### config.mk
export PLATFORM = ihp-sg13g2
export DESIGN_NAME = axi4_lite_slave
export DESIGN_NICKNAME = d
export VERILOG_FILES = /design/src/rtl/axi4_lite_pkg.sv /design/src/rtl/axi4_lite_hold_reg.sv /design/src/rtl/axi4_lite_slave.sv
export SDC_FILE = /design/constraint.sdc
export NUM_CORES = 1
export LEC_CHECK = 0
export BUFFER_PORTS_ARGS = -buffer_cell sg13g2_buf_1
export CAP_MARGIN = 20
export CORE_ASPECT_RATIO = 0.75
export CORE_MARGIN = 17
export CORE_UTILIZATION = 43
export CTS_CLUSTER_DIAMETER = 150
export DETAILED_ROUTE_END_ITERATION = 7
export GPL_TIMING_DRIVEN = 0
export HOLD_SLACK_MARGIN = 0.1
export PLACE_DENSITY = 0.68
export SLEW_MARGIN = 20
export SYNTH_ARGS = -nofsm -noshare
export SYNTH_HDL_FRONTEND = slang
export SYNTH_HIERARCHICAL = 1
export SYNTH_SLANG_ARGS = --single-unit
### constraint.sdc
create_clock -name clk_i -period 1.5 [get_ports clk_i]
set_input_delay 0 -clock clk_i [delete_from_list [all_inputs] [get_ports clk_i]]
set_output_delay 0 -clock clk_i [all_outputs]
set_load 0.1 [all_outputs]
### src/rtl/axi4_lite_pkg.sv
// axi4_lite_pkg: shared response codes, FSM state type and timeout counter sizing
package axi4_lite_pkg;
   localparam logic [1:0] RESP_OKAY   = 2'b00;
   localparam logic [1:0] RESP_SLVERR = 2'b10;
   typedef enum logic [2:0] {IDLE, WR_MEM, WR_RESP, RD_MEM, RD_RESP} state_t;
   function automatic int cnt_width(input int timeout);
      return $clog2(timeout + 1);
   endfunction
endpackage

### src/rtl/axi4_lite_hold_reg.sv
// axi4_lite_hold_reg: single-entry valid/ready holding register with a clear input
//  clk_i, arstn_i : clock, asynchronous active-low reset
//  i_valid/o_ready: upstream handshake; o_ready is registered and equals ~o_full
//  i_data/o_data  : payload captured on handshake, held until the next handshake
//  i_clr          : consumer has taken the entry; frees it next cycle
//  o_full         : entry holds an unconsumed payload
module axi4_lite_hold_reg #(
   parameter int WIDTH = 8
) (
   input  logic             clk_i,
   input  logic             arstn_i,
   input  logic             i_valid,
   input  logic [WIDTH-1:0] i_data,
   input  logic             i_clr,
   output logic             o_ready,
   output logic             o_full,
   output logic [WIDTH-1:0] o_data
);
   logic             r_full, r_ready;
   logic [WIDTH-1:0] r_data;
   logic             w_hs, w_full_n;
   assign w_hs     = i_valid & r_ready;
   assign w_full_n = w_hs | (r_full & ~i_clr);
   always_ff @(posedge clk_i or negedge arstn_i) begin
      if (!arstn_i) begin
         r_full  <= 1'b0;
         r_ready <= 1'b0;
         r_data  <= '0;
      end else begin
         r_full  <= w_full_n;
         r_ready <= ~w_full_n;
         if (w_hs) r_data <= i_data;
      end
   end
   assign o_ready = r_ready;
   assign o_full  = r_full;
   assign o_data  = r_data;
endmodule

### src/rtl/axi4_lite_slave.sv
// axi4_lite_slave: AXI4-Lite responder turning each transaction into one req/ack memory access
//  clk_i, arstn_i                       : clock, asynchronous active-low reset
//  aw*/w*/b*                            : AXI4-Lite write address, data and response channels
//  ar*/r*                               : AXI4-Lite read address and data channels
//  mem_req_o/mem_we_o/mem_addr_o        : memory request, held until ack or timeout; addr is window-relative
//  mem_wdata_o/mem_wstrb_o              : write data and byte enables (strobes zero on reads)
//  mem_rdata_i/mem_ack_i                : read data and single-cycle completion pulse
module axi4_lite_slave
   import axi4_lite_pkg::*;
#(
   parameter int                        AXI_ADDR_WIDTH = 64,
   parameter int                        AXI_DATA_WIDTH = 32,
   parameter logic [AXI_ADDR_WIDTH-1:0] BASE_ADDR      = '0,
   parameter logic [AXI_ADDR_WIDTH-1:0] MEM_BYTES      = AXI_ADDR_WIDTH'(64'h10000),
   parameter int                        TIMEOUT        = 16
) (
   input  logic                          clk_i,
   input  logic                          arstn_i,
   input  logic [AXI_ADDR_WIDTH-1:0]     awaddr_i,
   input  logic                          awvalid_i,
   output logic                          awready_o,
   input  logic [AXI_DATA_WIDTH-1:0]     wdata_i,
   input  logic [AXI_DATA_WIDTH/8-1:0]   wstrb_i,
   input  logic                          wvalid_i,
   output logic                          wready_o,
   output logic [1:0]                    bresp_o,
   output logic                          bvalid_o,
   input  logic                          bready_i,
   input  logic [AXI_ADDR_WIDTH-1:0]     araddr_i,
   input  logic                          arvalid_i,
   output logic                          arready_o,
   output logic [AXI_DATA_WIDTH-1:0]     rdata_o,
   output logic [1:0]                    rresp_o,
   output logic                          rvalid_o,
   input  logic                          rready_i,
   output logic                          mem_req_o,
   output logic                          mem_we_o,
   output logic [AXI_ADDR_WIDTH-1:0]     mem_addr_o,
   output logic [AXI_DATA_WIDTH-1:0]     mem_wdata_o,
   output logic [AXI_DATA_WIDTH/8-1:0]   mem_wstrb_o,
   input  logic [AXI_DATA_WIDTH-1:0]     mem_rdata_i,
   input  logic                          mem_ack_i
);
   localparam int AW = AXI_ADDR_WIDTH;
   localparam int DW = AXI_DATA_WIDTH;
   localparam int SW = DW / 8;
   localparam int SL = $clog2(SW);
   localparam int CW = cnt_width(TIMEOUT);
   localparam logic [CW-1:0] CNT_LAST = CW'(TIMEOUT - 1);

   logic          w_aw_full, w_w_full, w_ar_full, w_clr_wr, w_clr_ar;
   logic [AW-1:0] w_aw_addr, w_ar_addr;
   logic [DW+SW-1:0] w_w_data;
   axi4_lite_hold_reg #(.WIDTH(AW)) u_aw (
      .clk_i(clk_i), .arstn_i(arstn_i), .i_valid(awvalid_i), .i_data(awaddr_i), .i_clr(w_clr_wr),
      .o_ready(awready_o), .o_full(w_aw_full), .o_data(w_aw_addr));
   axi4_lite_hold_reg #(.WIDTH(DW + SW)) u_w (
      .clk_i(clk_i), .arstn_i(arstn_i), .i_valid(wvalid_i), .i_data({wstrb_i, wdata_i}), .i_clr(w_clr_wr),
      .o_ready(wready_o), .o_full(w_w_full), .o_data(w_w_data));
   axi4_lite_hold_reg #(.WIDTH(AW)) u_ar (
      .clk_i(clk_i), .arstn_i(arstn_i), .i_valid(arvalid_i), .i_data(araddr_i), .i_clr(w_clr_ar),
      .o_ready(arready_o), .o_full(w_ar_full), .o_data(w_ar_addr));

   // lower bound is checked first so the subtraction cannot wrap into the window
   function automatic logic addr_ok(input logic [AW-1:0] a);
      return (a >= BASE_ADDR) && ((a - BASE_ADDR) < MEM_BYTES) && (a[SL-1:0] == '0);
   endfunction

   state_t        r_state, w_state_n;
   logic          r_prio_wr, w_prio_wr_n;
   logic [CW-1:0] r_cnt, w_cnt_n;
   logic          r_we, w_we_n;
   logic [AW-1:0] r_addr, w_addr_n;
   logic [DW-1:0] r_wdata, w_wdata_n, r_rdata, w_rdata_n;
   logic [SW-1:0] r_wstrb, w_wstrb_n;
   logic [1:0]    r_bresp, w_bresp_n, r_rresp, w_rresp_n;
   logic          w_wr_rdy, w_gnt_wr, w_gnt_rd, w_wr_ok, w_rd_ok, w_done;

   assign w_wr_rdy = w_aw_full & w_w_full;
   // on a tie the flag picks the side; it flips only when both contend
   assign w_gnt_wr = (r_state == IDLE) & w_wr_rdy & (~w_ar_full | r_prio_wr);
   assign w_gnt_rd = (r_state == IDLE) & w_ar_full & ~w_gnt_wr;
   assign w_wr_ok  = addr_ok(w_aw_addr);
   assign w_rd_ok  = addr_ok(w_ar_addr);
   // ack beats the timeout when both land in the same cycle
   assign w_done   = mem_ack_i | (r_cnt == CNT_LAST);

   always_comb begin
      w_state_n   = r_state;
      w_prio_wr_n = r_prio_wr;
      w_cnt_n     = r_cnt;
      w_we_n      = r_we;
      w_addr_n    = r_addr;
      w_wdata_n   = r_wdata;
      w_wstrb_n   = r_wstrb;
      w_bresp_n   = r_bresp;
      w_rresp_n   = r_rresp;
      w_rdata_n   = r_rdata;
      w_clr_wr    = 1'b0;
      w_clr_ar    = 1'b0;
      case (r_state)
         IDLE: begin
            w_cnt_n = '0;
            if (w_wr_rdy & w_ar_full) w_prio_wr_n = ~r_prio_wr;
            if (w_gnt_wr) begin
               w_clr_wr  = 1'b1;
               w_we_n    = 1'b1;
               w_addr_n  = w_aw_addr - BASE_ADDR;
               w_wdata_n = w_w_data[DW-1:0];
               w_wstrb_n = w_w_data[DW+:SW];
               w_bresp_n = w_wr_ok ? RESP_OKAY : RESP_SLVERR;
               w_state_n = w_wr_ok ? WR_MEM : WR_RESP;
            end else if (w_gnt_rd) begin
               w_clr_ar  = 1'b1;
               w_we_n    = 1'b0;
               w_addr_n  = w_ar_addr - BASE_ADDR;
               w_wstrb_n = '0;
               w_rresp_n = w_rd_ok ? RESP_OKAY : RESP_SLVERR;
               w_rdata_n = '0;
               w_state_n = w_rd_ok ? RD_MEM : RD_RESP;
            end
         end
         WR_MEM: begin
            w_cnt_n   = w_done ? r_cnt : r_cnt + 1'b1;
            w_bresp_n = mem_ack_i ? RESP_OKAY : RESP_SLVERR;
            w_state_n = w_done ? WR_RESP : WR_MEM;
            if (!w_done) w_bresp_n = r_bresp;
         end
         RD_MEM: begin
            w_cnt_n   = w_done ? r_cnt : r_cnt + 1'b1;
            w_rresp_n = w_done ? (mem_ack_i ? RESP_OKAY : RESP_SLVERR) : r_rresp;
            w_rdata_n = w_done ? (mem_ack_i ? mem_rdata_i : '0) : r_rdata;
            w_state_n = w_done ? RD_RESP : RD_MEM;
         end
         WR_RESP: w_state_n = bready_i ? IDLE : WR_RESP;
         RD_RESP: w_state_n = rready_i ? IDLE : RD_RESP;
         default: w_state_n = IDLE;
      endcase
   end

   always_ff @(posedge clk_i or negedge arstn_i) begin
      if (!arstn_i) begin
         r_state   <= IDLE;
         r_prio_wr <= 1'b0;
         r_cnt     <= '0;
         r_we      <= 1'b0;
         r_addr    <= '0;
         r_wdata   <= '0;
         r_wstrb   <= '0;
         r_bresp   <= '0;
         r_rresp   <= '0;
         r_rdata   <= '0;
      end else begin
         r_state   <= w_state_n;
         r_prio_wr <= w_prio_wr_n;
         r_cnt     <= w_cnt_n;
         r_we      <= w_we_n;
         r_addr    <= w_addr_n;
         r_wdata   <= w_wdata_n;
         r_wstrb   <= w_wstrb_n;
         r_bresp   <= w_bresp_n;
         r_rresp   <= w_rresp_n;
         r_rdata   <= w_rdata_n;
      end
   end

   assign mem_req_o   = (r_state == WR_MEM) | (r_state == RD_MEM);
   assign mem_we_o    = r_we;
   assign mem_addr_o  = r_addr;
   assign mem_wdata_o = r_wdata;
   assign mem_wstrb_o = r_wstrb;
   assign bvalid_o    = r_state == WR_RESP;
   assign bresp_o     = r_bresp;
   assign rvalid_o    = r_state == RD_RESP;
   assign rresp_o     = r_rresp;
   assign rdata_o     = r_rdata;
endmodule

Word-level counts from Yosys, hierarchy flattened
Index checks and enable logic that the tools add are counted.
W data, S select, Z words.
{"block": "totals", "regBits": 316, "input_bits": 204, "wordCells": 112}
{"block": "classes", "add_sub_neg": 1, "order_cmp": 2, "eq_ne": 12, "mux": 36, "bitwise_logic": 26, "n_reduce_logical": 16}
{"cell": "$lt A64 B17 Y1 const B", "count": 2}
{"cell": "$mux W32", "count": 4}
{"cell": "$mux W64", "count": 2}
{"cell": "$pmux W32 S2", "count": 1}
{"cell": "$mux W2", "count": 10}
{"cell": "$mux W3", "count": 5}
{"cell": "$pmux W3 S5", "count": 1}
{"cell": "$and A1 B1 Y1", "count": 12}
{"cell": "$ne A2 B2 Y1 const B", "count": 6}
{"cell": "$pmux W5 S2", "count": 1}
{"cell": "$mux W4", "count": 2}
{"cell": "$not A1 Y1", "count": 8}
{"cell": "$pmux W2 S2", "count": 2}
{"cell": "$reduce_and A2 Y1", "count": 4}
{"cell": "$reduce_bool A2 Y1", "count": 4}
{"cell": "$mux W1", "count": 7}
{"cell": "$eq A3 B2 Y1 const B", "count": 2}
{"cell": "$or A1 B1 Y1", "count": 6}
{"cell": "$add A5 B1 Y5 const B", "count": 1}
{"cell": "$eq A5 B4 Y1 const B", "count": 1}
{"cell": "$mux W5", "count": 1}
{"cell": "$logic_not A2 Y1", "count": 2}
{"cell": "$reduce_and A4 Y1", "count": 1}
{"cell": "$eq A3 B1 Y1 const B", "count": 1}
{"cell": "other kinds (6)", "count": 7}

Logic depth before layout (Yosys ltp)
Gate-level depths: netlist of run 1.
{"block": "logic_depth", "word_depth": 12, "ltp_mapped": 10, "mapped_depth_nobuf": 7}

Hierarchy
The synthesis of run 1 kept the hierarchy.
{"module": "axi4_lite_slave", "n_inst": 1, "cells_each": 651, "area_per_inst_um2": 11977.2}
{"module": "axi4_lite_hold_reg at u_ar ...", "n_inst": 2, "cells_each": 142, "area_per_inst_um2": 4586.8}
{"module": "axi4_lite_hold_reg at u_w", "n_inst": 1, "cells_each": 83, "area_per_inst_um2": 2728.8}

Worst setup path after synthesis of run 1
OpenSTA, ideal clock, no wires.
{"block": "synth_path", "path_type": "register -> register", "from": "register r_state[0]", "to": "register r_rdata[10], in the netlist rdata_o[10]", "setup_ns": 0.119, "arrival_time_ns": 1.620, "t_required_ns": 1.381, "path_slack_ns": -0.239, "stages_incl_launch_ff": 9, "path_buffers": 2, "synth_period_minus_slack_ns": 1.739, "path_cell_list": "dfrbpq_1 > buf_4 > nor2b_1 > nand2_1 > nor2_1 > nor2_2 > buf_8 > a22oi_1 > inv_1"}
{"block": "synth_via", "elab_chain_cells": 7, "word_cells_on_any_way": 13, "classes_between": "4 x eq/ne; 1 x mux; 5 x bitwise; 3 x reduce/logical"}
{"element": "from (decl)", "line_no": "axi4_lite_slave.sv:69", "rtl": "state_t r_state, w_state_n;"}
{"element": "from (signal assigned)", "line_no": "axi4_lite_slave.sv:154", "rtl": "r_state <= w_state_n;"}
{"element": "$logic_not A3 Y1", "line_no": "axi4_lite_slave.sv:81, axi4_lite_slave.sv:82, axi4_lite_slave.sv:101"}
{"element": "$and A1 B1 Y1 (2 in a row)", "line_no": "axi4_lite_slave.sv:81", "rtl": "assign w_gnt_wr = (r_state == IDLE) & w_wr_rdy & (~w_ar_full | r_prio_wr);"}
{"element": "$not A1 Y1", "line_no": "axi4_lite_slave.sv:82", "rtl": "assign w_gnt_rd = (r_state == IDLE) & w_ar_full & ~w_gnt_wr;"}
{"element": "$and A1 B1 Y1", "line_no": "axi4_lite_slave.sv:82"}
{"element": "$ne A2 B2 Y1 (no source line)"}
{"element": "$reduce_and A4 Y1 (no source line)"}
{"element": "to (signal assigned)", "line_no": "axi4_lite_slave.sv:163", "rtl": "r_rdata <= w_rdata_n;"}
{"element": "to (decl)", "line_no": "axi4_lite_slave.sv:74", "rtl": "logic [DW-1:0] r_wdata, w_wdata_n, r_rdata, w_rdata_n;"}
Parallel ways exist; a longest one is shown, timed or not.
A chain may end at the register's enable or synchronous reset.

Worst setup path after layout of run 1
{"block": "layout_path", "from": "register r_state[1]", "to": "register r_wdata[24], in the netlist mem_wdata_o[24]"}
{"block": "layout_via", "elab_chain_cells": 4}
{"element": "$logic_not A3 Y1 (*)", "line_no": "axi4_lite_slave.sv:81, axi4_lite_slave.sv:101"}
{"element": "$and A1 B1 Y1 (2 in a row)", "line_no": "axi4_lite_slave.sv:81"}
{"element": "$reduce_and A2 Y1 (no source line) (*)"}
{"element": "to (signal assigned)", "line_no": "axi4_lite_slave.sv:159", "rtl": "r_wdata <= w_wdata_n;"}
{"element": "to (decl)", "line_no": "axi4_lite_slave.sv:74"}
Every way passes the cells marked *; elsewhere a longest branch is shown, timed or not.

==> results of run 1 <==
-- cell usage in the layout (no fill, tap or decap), types with 3 or more instances in the layout --
| cell type | instances |
|---|---|
| sg13g2_buf_1 | 441 |
| sg13g2_dfrbpq_1 | 313 |
| sg13g2_dlygate4sd3_1 | 201 |
| sg13g2_mux2_1 | 190 |
| sg13g2_a21oi_1 | 70 |
| sg13g2_o21ai_1 | 69 |
| sg13g2_and2_1 | 68 |
| sg13g2_nand2_1 | 65 |
| sg13g2_buf_16 | 52 |
| sg13g2_buf_8 | 46 |
| sg13g2_inv_1 | 44 |
| sg13g2_a22oi_1 | 41 |
| sg13g2_buf_2 | 30 |
| sg13g2_nor4_1 | 17 |
| sg13g2_buf_4 | 16 |
| sg13g2_nor2_1 | 11 |
| sg13g2_nand2_2 | 9 |
| sg13g2_nor4_2 | 9 |
| sg13g2_mux2_2 | 7 |
| sg13g2_nand4_1 | 5 |
| sg13g2_nand3_1 | 5 |
| sg13g2_nor2b_1 | 4 |
| sg13g2_nor3_1 | 4 |
| sg13g2_xnor2_1 | 3 |
| sg13g2_a21o_1 | 3 |
-- critical path: stages (launching register included) --
cell and delay, ns:
sg13g2_dfrbpq_2 0.19, sg13g2_buf_8 0.08, sg13g2_nor3_2 0.16, sg13g2_nand4_1 0.15, sg13g2_buf_4 0.11, sg13g2_inv_4 0.03
sg13g2_buf_8 0.07, sg13g2_buf_16 0.07, sg13g2_buf_2 0.09, sg13g2_buf_2 0.16, sg13g2_mux2_1 0.19
-- routing by layer --
layer   GRT usage, %  share of wire (%)  vias up
Metal3         18.51                 47      187
Metal1             -                  -     5269
Metal2         25.75                 51     4843
Metal4        0.1618                2.2        7
Metal5             0              0.029        -
-- flip-flops by register name (all words and copies together), names as in the netlist, 3 cells and up --
name         flops
u_w/o_data      36
r_state          3
mem_wdata_o     32
rdata_o         32
r_cnt            5
u_ar/o_data     64
mem_wstrb_o      4
mem_addr_o      64
u_aw/o_data     64
-- layout make-up --
cell class,count,area [µm²]
repair buffers,673,7152
flip-flops and latches,314,15380
plain buffers,63,1207
tie cells,2,14.52
clock buffers,50,2072
fillers,2493,20990
multi-input cells,593,7354
inverters,45,250.4
-- cells by family after synthesis --
group / count (synthesis)
other cells: 1
compound gates: 184
xor+xnor: 4
simple gates: 208
mux: 197
buf+inv: 110
flops: 314
-- power breakdown --
group	switching (mW)	internal, mW	total (mW)
clock network	2.40	4.40	6.80
logic	8.80	5.47	14.3
registers	1.60	16.6	18.2
-- metrics by stage --
stage / hold WS, ns / instances
floorplan: 0.07883 / 1019
global placement: 0.1709 / 1363
detailed placement: 0.1748 / 1478
CTS: 0.1596 / 1737
global route: 0.1675 / 1740
finish: 0.1828 / 1740
-- final timing paths --
kind	start	endpoint	slack, ns	depth (start not counted)
setup reg to reg	r_state[1]$_DFFE_PN0P_	mem_wdata_o[24]$_DFFE_PN0P_	0.07	10
max in group asynchronous	arstn_i	u_w/o_data[4]$_DFFE_PN0P_	0.37	6
min in group asynchronous	arstn_i	rdata_o[18]$_DFFE_PN0P_	0.29	3
hold / removal	bready_i	r_state[1]$_DFFE_PN0P_	0.18	6
setup / recovery	r_state[1]$_DFFE_PN0P_	mem_wdata_o[24]$_DFFE_PN0P_	0.07	10
hold reg to reg	r_cnt[4]$_DFFE_PN0P_	r_cnt[4]$_DFFE_PN0P_	0.27	2
-- timing repair --
action                     in CTS  in global routing
hold endpoints to repair      202                  0
pin swaps                       6                  7
setup buffers                   8                  5
hold buffers                  201                  0
resized for setup              77                 41
setup endpoints to repair     142                163
==> impl_metrics.prom, run 1 <==
# TYPE chip_impl_metric gauge
chip_impl_info{name="root_buffer",value="sg13g2_buf_8"} 1
chip_impl_metric{name="floorplan.io_pins",unit=""} 347
chip_impl_metric{name="finalCriticalPeriod",unit="ns"} 1.432
chip_impl_metric{name="finalInstanceArea",unit="µm²"} 33430
chip_impl_info{name="yosys-top-cells-count",value="sg13g2_dfrbpq_1, sg13g2_mux2_1, sg13g2_a21oi_1, sg13g2_nand2_1, sg13g2_o21ai_1"} 1
chip_impl_metric{name="count_of_input_and_output_buffers",unit=""} 344
chip_impl_metric{name="cts_inserted_buffers",unit=""} 49
chip_impl_metric{name="yosys_warnings",unit=""} 6
chip_impl_metric{name="post_synthesis_xor_xnor_area_fraction",unit="%"} 0.2431
chip_impl_info{name="synth.most_common_cell",value="sg13g2_dfrbpq_1"} 1
chip_impl_metric{name="worstMarginPinSlew",unit="ns"} 0.4889
chip_impl_info{name="synth_area_leaders",value="sg13g2_dfrbpq_1, sg13g2_mux2_1, sg13g2_a21oi_1"} 1
chip_impl_metric{name="grt_pass1_vias",unit=""} 11332
chip_impl_metric{name="timing.slew.headroom",unit="%"} 80.50
chip_impl_metric{name="fmax",unit="MHz"} 698.3
chip_impl_metric{name="wl",unit="mm"} 61.91
chip_impl_metric{name="synth_seq_area_share",unit="%"} 64.42
chip_impl_metric{name="wl_metal4",unit="mm"} 1.345
chip_impl_metric{name="grt_pass1_wl",unit="mm"} 91.70
chip_impl_metric{name="final_layout_size_suffix_gt1_share",unit="%"} 10.11
chip_impl_metric{name="static-leakage-power",unit="nW"} 1644
chip_impl_metric{name="irDropWorstVdd",unit="mV"} 18.11
chip_impl_metric{name="num_rows",unit=""} 53
chip_impl_metric{name="final_core_util",unit="%"} 61.43
chip_impl_info{name="critPathCaptureType",value="flip-flop"} 1
chip_impl_metric{name="final-setup-viol-count",unit=""} 0
chip_impl_metric{name="routedLengthmetal2",unit="mm"} 31.71
chip_impl_metric{name="route.vias.total",unit=""} 10306
chip_impl_metric{name="power.total",unit="mW"} 39.25
chip_impl_metric{name="placed_area",unit="µm²"} 27230
chip_impl_info{name="status",value="finished, final reports clean"} 1
chip_impl_metric{name="setup_tns",unit="ns"} 0
chip_impl_metric{name="wl_metal3",unit="mm"} 28.83
chip_impl_metric{name="finClkSkew",unit="ns"} 0.007847
chip_impl_metric{name="avgViaCountPerCell",unit=""} 5.923
chip_impl_metric{name="detail-route-antenna-nets",unit=""} 0
chip_impl_metric{name="num-nets-final",unit=""} 1945
chip_impl_metric{name="yosys.cell_types.count",unit=""} 32
chip_impl_metric{name="cp.required",unit="ns"} 1.69
chip_impl_info{name="main_combinational_cell_family_by_area_after_synthesis",value="multiplexers"} 1
chip_impl_info{name="min_path_type",value="in2reg"} 1
chip_impl_metric{name="die_width",unit="µm"} 306.1
chip_impl_metric{name="number_of_drc_markers_in_iteration_0",unit=""} 627
chip_impl_metric{name="finalWorstSetupSlack",unit="ns"} 0.06792
chip_impl_metric{name="max_cap_violation_count",unit=""} 0
chip_impl_metric{name="clk_latency",unit="ns"} 0.31
chip_impl_metric{name="cts_max_path_buffers",unit=""} 3
chip_impl_info{name="synthDominantAreaCellType",value="sg13g2_dfrbpq_1"} 1
chip_impl_info{name="critical_path_class",value="reg2reg"} 1
chip_impl_metric{name="synth_largest_type_area_fraction",unit="%"} 64.42
chip_impl_metric{name="synthesized_area_fraction_occupied_by_ao_oa_aoi_and_oai_cells",unit="%"} 7.364
chip_impl_metric{name="netlist_area",unit="µm²"} 23880
chip_impl_info{name="start_kind",value="flip-flop"} 1
chip_impl_metric{name="count_of_inserted_antenna_diode_cells",unit=""} 0
chip_impl_metric{name="grt_usage",unit="%"} 10.94
chip_impl_metric{name="gp_routability_congestion",unit=""} 0.5840
chip_impl_metric{name="power_per_cell_area",unit="nW/µm²"} 1174
chip_impl_metric{name="drc",unit=""} 0
chip_impl_metric{name="dp_slack",unit="ns"} -1.021
chip_impl_metric{name="antenna_found_initial",unit=""} 0
chip_impl_info{name="cts_tree",value="built"} 1
chip_impl_metric{name="number_of_cells_produced_by_synthesis",unit=""} 1018
chip_impl_metric{name="initial_core_utilization",unit="%"} 43.88
chip_impl_metric{name="tap_cells",unit=""} 0
chip_impl_metric{name="final_hold_violating_endpoints",unit=""} 0
chip_impl_metric{name="dieArea",unit="µm²"} 72880
chip_impl_metric{name="synth.ff_latch_count",unit=""} 314
chip_impl_metric{name="clock_tree.htree_level_count",unit=""} 3
chip_impl_metric{name="post-dp-hpwl",unit="mm"} 46.11
chip_impl_metric{name="drv_fanout",unit=""} 0
chip_impl_metric{name="layout-area-overhead-vs-synth",unit="%"} 40.00
chip_impl_metric{name="worstPathMaxFanout",unit=""} 8
chip_impl_metric{name="die_height",unit="µm"} 238.1
chip_impl_metric{name="numClockSinks",unit=""} 314
chip_impl_metric{name="core",unit="µm²"} 54430
chip_impl_metric{name="layout_worst_path_cycle_share",unit="%"} 95.47
chip_impl_metric{name="grt_overflow_total",unit=""} 0
chip_impl_metric{name="maxSlewViolCount",unit=""} 0
chip_impl_metric{name="worst-endpoint-arrival",unit="ns"} 1.62
chip_impl_metric{name="route.detailed.wl_per_inst",unit="µm"} 35.58
chip_impl_info{name="synth_flop_cell",value="sg13g2_dfrbpq_1"} 1
chip_impl_metric{name="maximum_number_of_pins_on_one_net_before_global_route_repair",unit=""} 9
chip_impl_metric{name="dr.pass1.iters",unit=""} 4
chip_impl_metric{name="area_fraction_in_and_or_nand_and_nor_cells_after_synthesis",unit="%"} 7.629
chip_impl_metric{name="post_synth_mux_area_share",unit="%"} 15.02
chip_impl_metric{name="syn_avg_cell_area",unit="µm²"} 23.46
chip_impl_metric{name="cts.clk_slew.worst_paths",unit="ns"} 0.03
(Power assumes the default switching activity.)
==> run 2, diff against run 1 <==
ABC_AREA = 1   (was not set)
PLACE_DENSITY = 0.67   (was 0.68)
==> run 2 against run 1 <==
Fmax rose by 2.3%. Largest cell class unchanged. Area after synthesis increased by 9.0%. Critical endpoint is now mem_addr_o[8]$_DFFE_PN0P_. Die area up 7.8%. Hold slack worse by 0.030 ns. Clock-buffer cell count unchanged. Global-route usage increased by 0.48 points.
==> impl_metrics.prom, run 2 <==
# TYPE chip_impl_metric gauge
chip_impl_metric{name="max_cap_violation_count",unit=""} 0
chip_impl_metric{name="grt_usage",unit="%"} 11.42
chip_impl_metric{name="worst-endpoint-arrival",unit="ns"} 1.52
chip_impl_metric{name="finClkSkew",unit="ns"} 0.008781
chip_impl_metric{name="post-place-cells",unit=""} 1990
chip_impl_metric{name="nFillCells",unit=""} 2990
chip_impl_metric{name="core",unit="µm²"} 58980
chip_impl_metric{name="maximum_number_of_pins_on_one_net_before_global_route_repair",unit=""} 9
chip_impl_metric{name="static-leakage-power",unit="nW"} 1747
chip_impl_metric{name="dp_slack",unit="ns"} -0.5558
chip_impl_metric{name="final-setup-viol-count",unit=""} 0
chip_impl_metric{name="cp.required",unit="ns"} 1.62
chip_impl_info{name="synth_area_leaders",value="sg13g2_dfrbpq_1, sg13g2_nand2_1, sg13g2_nand3_1"} 1
chip_impl_metric{name="grt_pass1_wl",unit="mm"} 103.8
chip_impl_metric{name="clock_tree.htree_level_count",unit=""} 3
chip_impl_metric{name="tap_cells",unit=""} 0
chip_impl_info{name="synth_flop_cell",value="sg13g2_dfrbpq_1"} 1
chip_impl_metric{name="synth.ff_latch_count",unit=""} 314
chip_impl_info{name="min_path_type",value="in2reg"} 1
chip_impl_metric{name="post_layout_nonfiller_instances",unit=""} 2264
chip_impl_metric{name="yosys.cell_types.count",unit=""} 27
chip_impl_metric{name="worstPathMaxFanout",unit=""} 8
chip_impl_metric{name="layout-area-overhead-vs-synth",unit="%"} 37.35
chip_impl_metric{name="r2r.worst_path.cells",unit=""} 11
chip_impl_info{name="cts_tree",value="built"} 1
chip_impl_metric{name="clockPowerShare",unit="%"} 18.3
chip_impl_info{name="r2r-end",value="mem_addr_o[8]$_DFFE_PN0P_"} 1
chip_impl_metric{name="numClockSinks",unit=""} 314
chip_impl_info{name="critPathCaptureType",value="flip-flop"} 1
chip_impl_metric{name="cts_max_path_buffers",unit=""} 3
chip_impl_metric{name="finalCriticalPeriod",unit="ns"} 1.399
chip_impl_metric{name="avgViaCountPerCell",unit=""} 5.755
chip_impl_metric{name="switchingPower",unit="mW"} 14.05
chip_impl_metric{name="num-nets-final",unit=""} 2469
chip_impl_metric{name="gp_routability_congestion",unit=""} 0.5711
chip_impl_info{name="start_kind",value="flip-flop"} 1
chip_impl_info{name="synth.most_common_cell",value="sg13g2_nand2_1"} 1
chip_impl_metric{name="grt_pass1_vias",unit=""} 13766
chip_impl_metric{name="post-dp-hpwl",unit="mm"} 52.75
chip_impl_info{name="status",value="finished, final reports clean"} 1
chip_impl_metric{name="sequentialPowerShare",unit="%"} 43.5
chip_impl_metric{name="power_switching_share",unit="%"} 34.69
chip_impl_metric{name="worstMarginPinSlew",unit="ns"} 0.4909
chip_impl_metric{name="synth_largest_type_area_fraction",unit="%"} 59.12
chip_impl_info{name="critical_path.reg2reg.startpoint",value="r_state[2]$_DFFE_PN0P_"} 1
chip_impl_metric{name="setup.reg_to_reg.worst_slack",unit="ns"} 0.10
chip_impl_metric{name="count_of_input_and_output_buffers",unit=""} 343
chip_impl_info{name="root_buffer",value="sg13g2_buf_16"} 1
chip_impl_info{name="crit_start",value="r_state[2]$_DFFE_PN0P_"} 1
chip_impl_metric{name="hold_slack",unit="ns"} 0.1531
chip_impl_metric{name="number_of_cells_produced_by_synthesis",unit=""} 1495
chip_impl_metric{name="drv_fanout",unit=""} 0
chip_impl_metric{name="floorplan.io_pins",unit=""} 347
chip_impl_metric{name="cts.clk_slew.worst_paths",unit="ns"} 0.03
chip_impl_metric{name="combPwrFrac",unit="%"} 38.2
chip_impl_metric{name="finalWorstSetupSlack",unit="ns"} 0.1006
chip_impl_metric{name="fmax",unit="MHz"} 714.6
chip_impl_metric{name="antenna_found_initial",unit=""} 0
chip_impl_metric{name="netlist_area",unit="µm²"} 26020
chip_impl_metric{name="synth_seq_area_share",unit="%"} 59.12
chip_impl_metric{name="min_delay_path_depth",unit=""} 5
chip_impl_metric{name="clk_latency",unit="ns"} 0.27
chip_impl_metric{name="cts_inserted_buffers",unit=""} 49
chip_impl_metric{name="yosys_warnings",unit=""} 6
chip_impl_metric{name="die_height",unit="µm"} 247.0
chip_impl_info{name="critical_path_class",value="reg2reg"} 1
chip_impl_metric{name="num_rows",unit=""} 55
chip_impl_metric{name="layout_worst_path_cycle_share",unit="%"} 93.29
chip_impl_metric{name="final_hold_violating_endpoints",unit=""} 0
chip_impl_metric{name="initial_core_utilization",unit="%"} 44.12
chip_impl_info{name="min_to",value="u_ar/o_data[61]$_DFFE_PN0P_"} 1
chip_impl_metric{name="route.vias.total",unit=""} 13030
chip_impl_metric{name="finalInstanceArea",unit="µm²"} 35740
chip_impl_metric{name="timing.slew.headroom",unit="%"} 80.42
chip_impl_metric{name="route.detailed.wl_per_inst",unit="µm"} 30.71
chip_impl_info{name="hp-start",value="arvalid_i"} 1
chip_impl_info{name="yosys-top-cells-count",value="sg13g2_nand2_1, sg13g2_dfrbpq_1, sg13g2_nand3_1"} 1
chip_impl_metric{name="drc",unit=""} 0
chip_impl_metric{name="syn_avg_cell_area",unit="µm²"} 17.40
chip_impl_metric{name="detail-route-antenna-nets",unit=""} 0
chip_impl_metric{name="maxSlewViolCount",unit=""} 0
chip_impl_metric{name="irDropWorstVdd",unit="mV"} 24.34
chip_impl_metric{name="count_of_inserted_antenna_diode_cells",unit=""} 0
chip_impl_info{name="mostFrequentLayoutCell",value="sg13g2_buf_1"} 1
chip_impl_info{name="rsz_0062_raised_after_global_routing",value="yes"} 1
chip_impl_metric{name="grt_overflow_total",unit=""} 0
chip_impl_info{name="synthDominantAreaCellType",value="sg13g2_dfrbpq_1"} 1
chip_impl_metric{name="power_report.internal_total",unit="mW"} 26.46
chip_impl_metric{name="dr.pass1.iters",unit=""} 5
chip_impl_metric{name="setup_tns",unit="ns"} 0
chip_impl_metric{name="die_width",unit="µm"} 318.0
chip_impl_metric{name="wl",unit="mm"} 69.52
chip_impl_metric{name="number_of_drc_markers_in_iteration_0",unit=""} 702
chip_impl_info{name="layout_common_cells",value="sg13g2_buf_1, sg13g2_nand2_1, sg13g2_dfrbpq_1"} 1
chip_impl_metric{name="final_layout_size_suffix_gt1_share",unit="%"} 11.09
chip_impl_metric{name="dieArea",unit="µm²"} 78570
chip_impl_metric{name="power_per_cell_area",unit="nW/µm²"} 1134
chip_impl_metric{name="placed_area",unit="µm²"} 29620
## run 2: cell count changes in the layout (fill, tap and decap cells not counted), sizes merged, moves of 49 or more
| cell | before | now |
|---|---|---|
| a21oi | 70 | 21 |
| nor2 | 13 | 80 |
| nand2b | 2 | 51 |
| nand3 | 5 | 172 |
| o21ai | 69 | 157 |
| and2 | 68 | 0 |
| mux2 | 197 | 32 |
| buf | 585 | 654 |
| nand2 | 74 | 477 |
## run 2: worst max path at each step
stage | end | slack (ns) | cells after the start
2_1_floorplan | rresp_o[1]$_DFFE_PN0P_ | 0.14 | 7
3_3_place_gp | rdata_o[27]$_DFFE_PN0P_ | -6.30 | 1
5_1_grt | mem_addr_o[29]$_DFFE_PN0P_ | -0.01 | 12
3_5_place_dp | mem_addr_o[6]$_DFFE_PN0P_ | -0.56 | 12
6_report | mem_addr_o[8]$_DFFE_PN0P_ | 0.10 | 11
4_1_cts | mem_addr_o[8]$_DFFE_PN0P_ | -0.02 | 9
## run 2: critical path, cell delays in order (launching register included)
cell             delay [ns]
sg13g2_dfrbpq_2        0.19
sg13g2_nor3_2          0.13
sg13g2_nand3_1         0.11
sg13g2_buf_2           0.13
sg13g2_nand3_1         0.08
sg13g2_inv_2           0.04
sg13g2_nor2_2          0.06
sg13g2_buf_8           0.10
sg13g2_buf_2           0.09
sg13g2_buf_1           0.19
sg13g2_nand2_1         0.08
sg13g2_o21ai_1         0.06
## run 2: layer usage
| metal | vias up | GRT usage, % | wire length [µm] |
|---|---|---|---|
| Metal1 | 6635 | - | - |
| Metal5 | - | 0 | 49 |
| Metal2 | 6116 | 26.73 | 34950 |
| Metal4 | 2 | 0.5240 | 2177 |
| Metal3 | 277 | 19.23 | 32340 |
## run 2: through the flow
step | power [mW] | util, %
finish | 40.51 | 60.60
global route | 42.25 | 60.60
global placement | 31.37 | 48.36
floorplan | 27.90 | -
detailed placement | 31.96 | 50.22
CTS | 39.96 | 60.14
## run 2: logic make-up after synthesis
group	share of synthesized area [%]
buf+inv	7.357
xor+xnor	0.05578
flops	59.12
compound gates	6.352
simple gates	24.86
other cells	0.02789
mux	2.231
## run 2: layout make-up
| class | count | area, µm² | area share, % |
|---|---|---|---|
| inverters | 72 | 399.2 | 1.117 |
| clock buffers | 50 | 2268 | 6.346 |
| tie cells | 2 | 14.52 | 0.04061 |
| multi-input cells | 1010 | 8727 | 24.42 |
| flip-flops and latches | 314 | 15390 | 43.06 |
| plain buffers | 97 | 1524 | 4.264 |
| repair buffers | 719 | 7417 | 20.75 |
## run 2: timing repair
item | in CTS | in global routing
setup buffers | 4 | 10
cloned | 0 | 0
endpoints found under the hold margin | 199 | 0
hold buffers | 212 | 0
setup endpoints to repair | 141 | 143
pin swaps | 3 | 7
gates resized for setup | 33 | 41
## run 2: power groups by stage
stage               clock network, mW  registers (mW)  logic, mW
floorplan                           0            21.5       6.39
global placement                    0            18.0       13.4
detailed placement                  0            17.7       14.3
CTS                              7.41            17.6       14.9
global route                     7.73            17.9       16.6
finish                           7.40            17.6       15.5
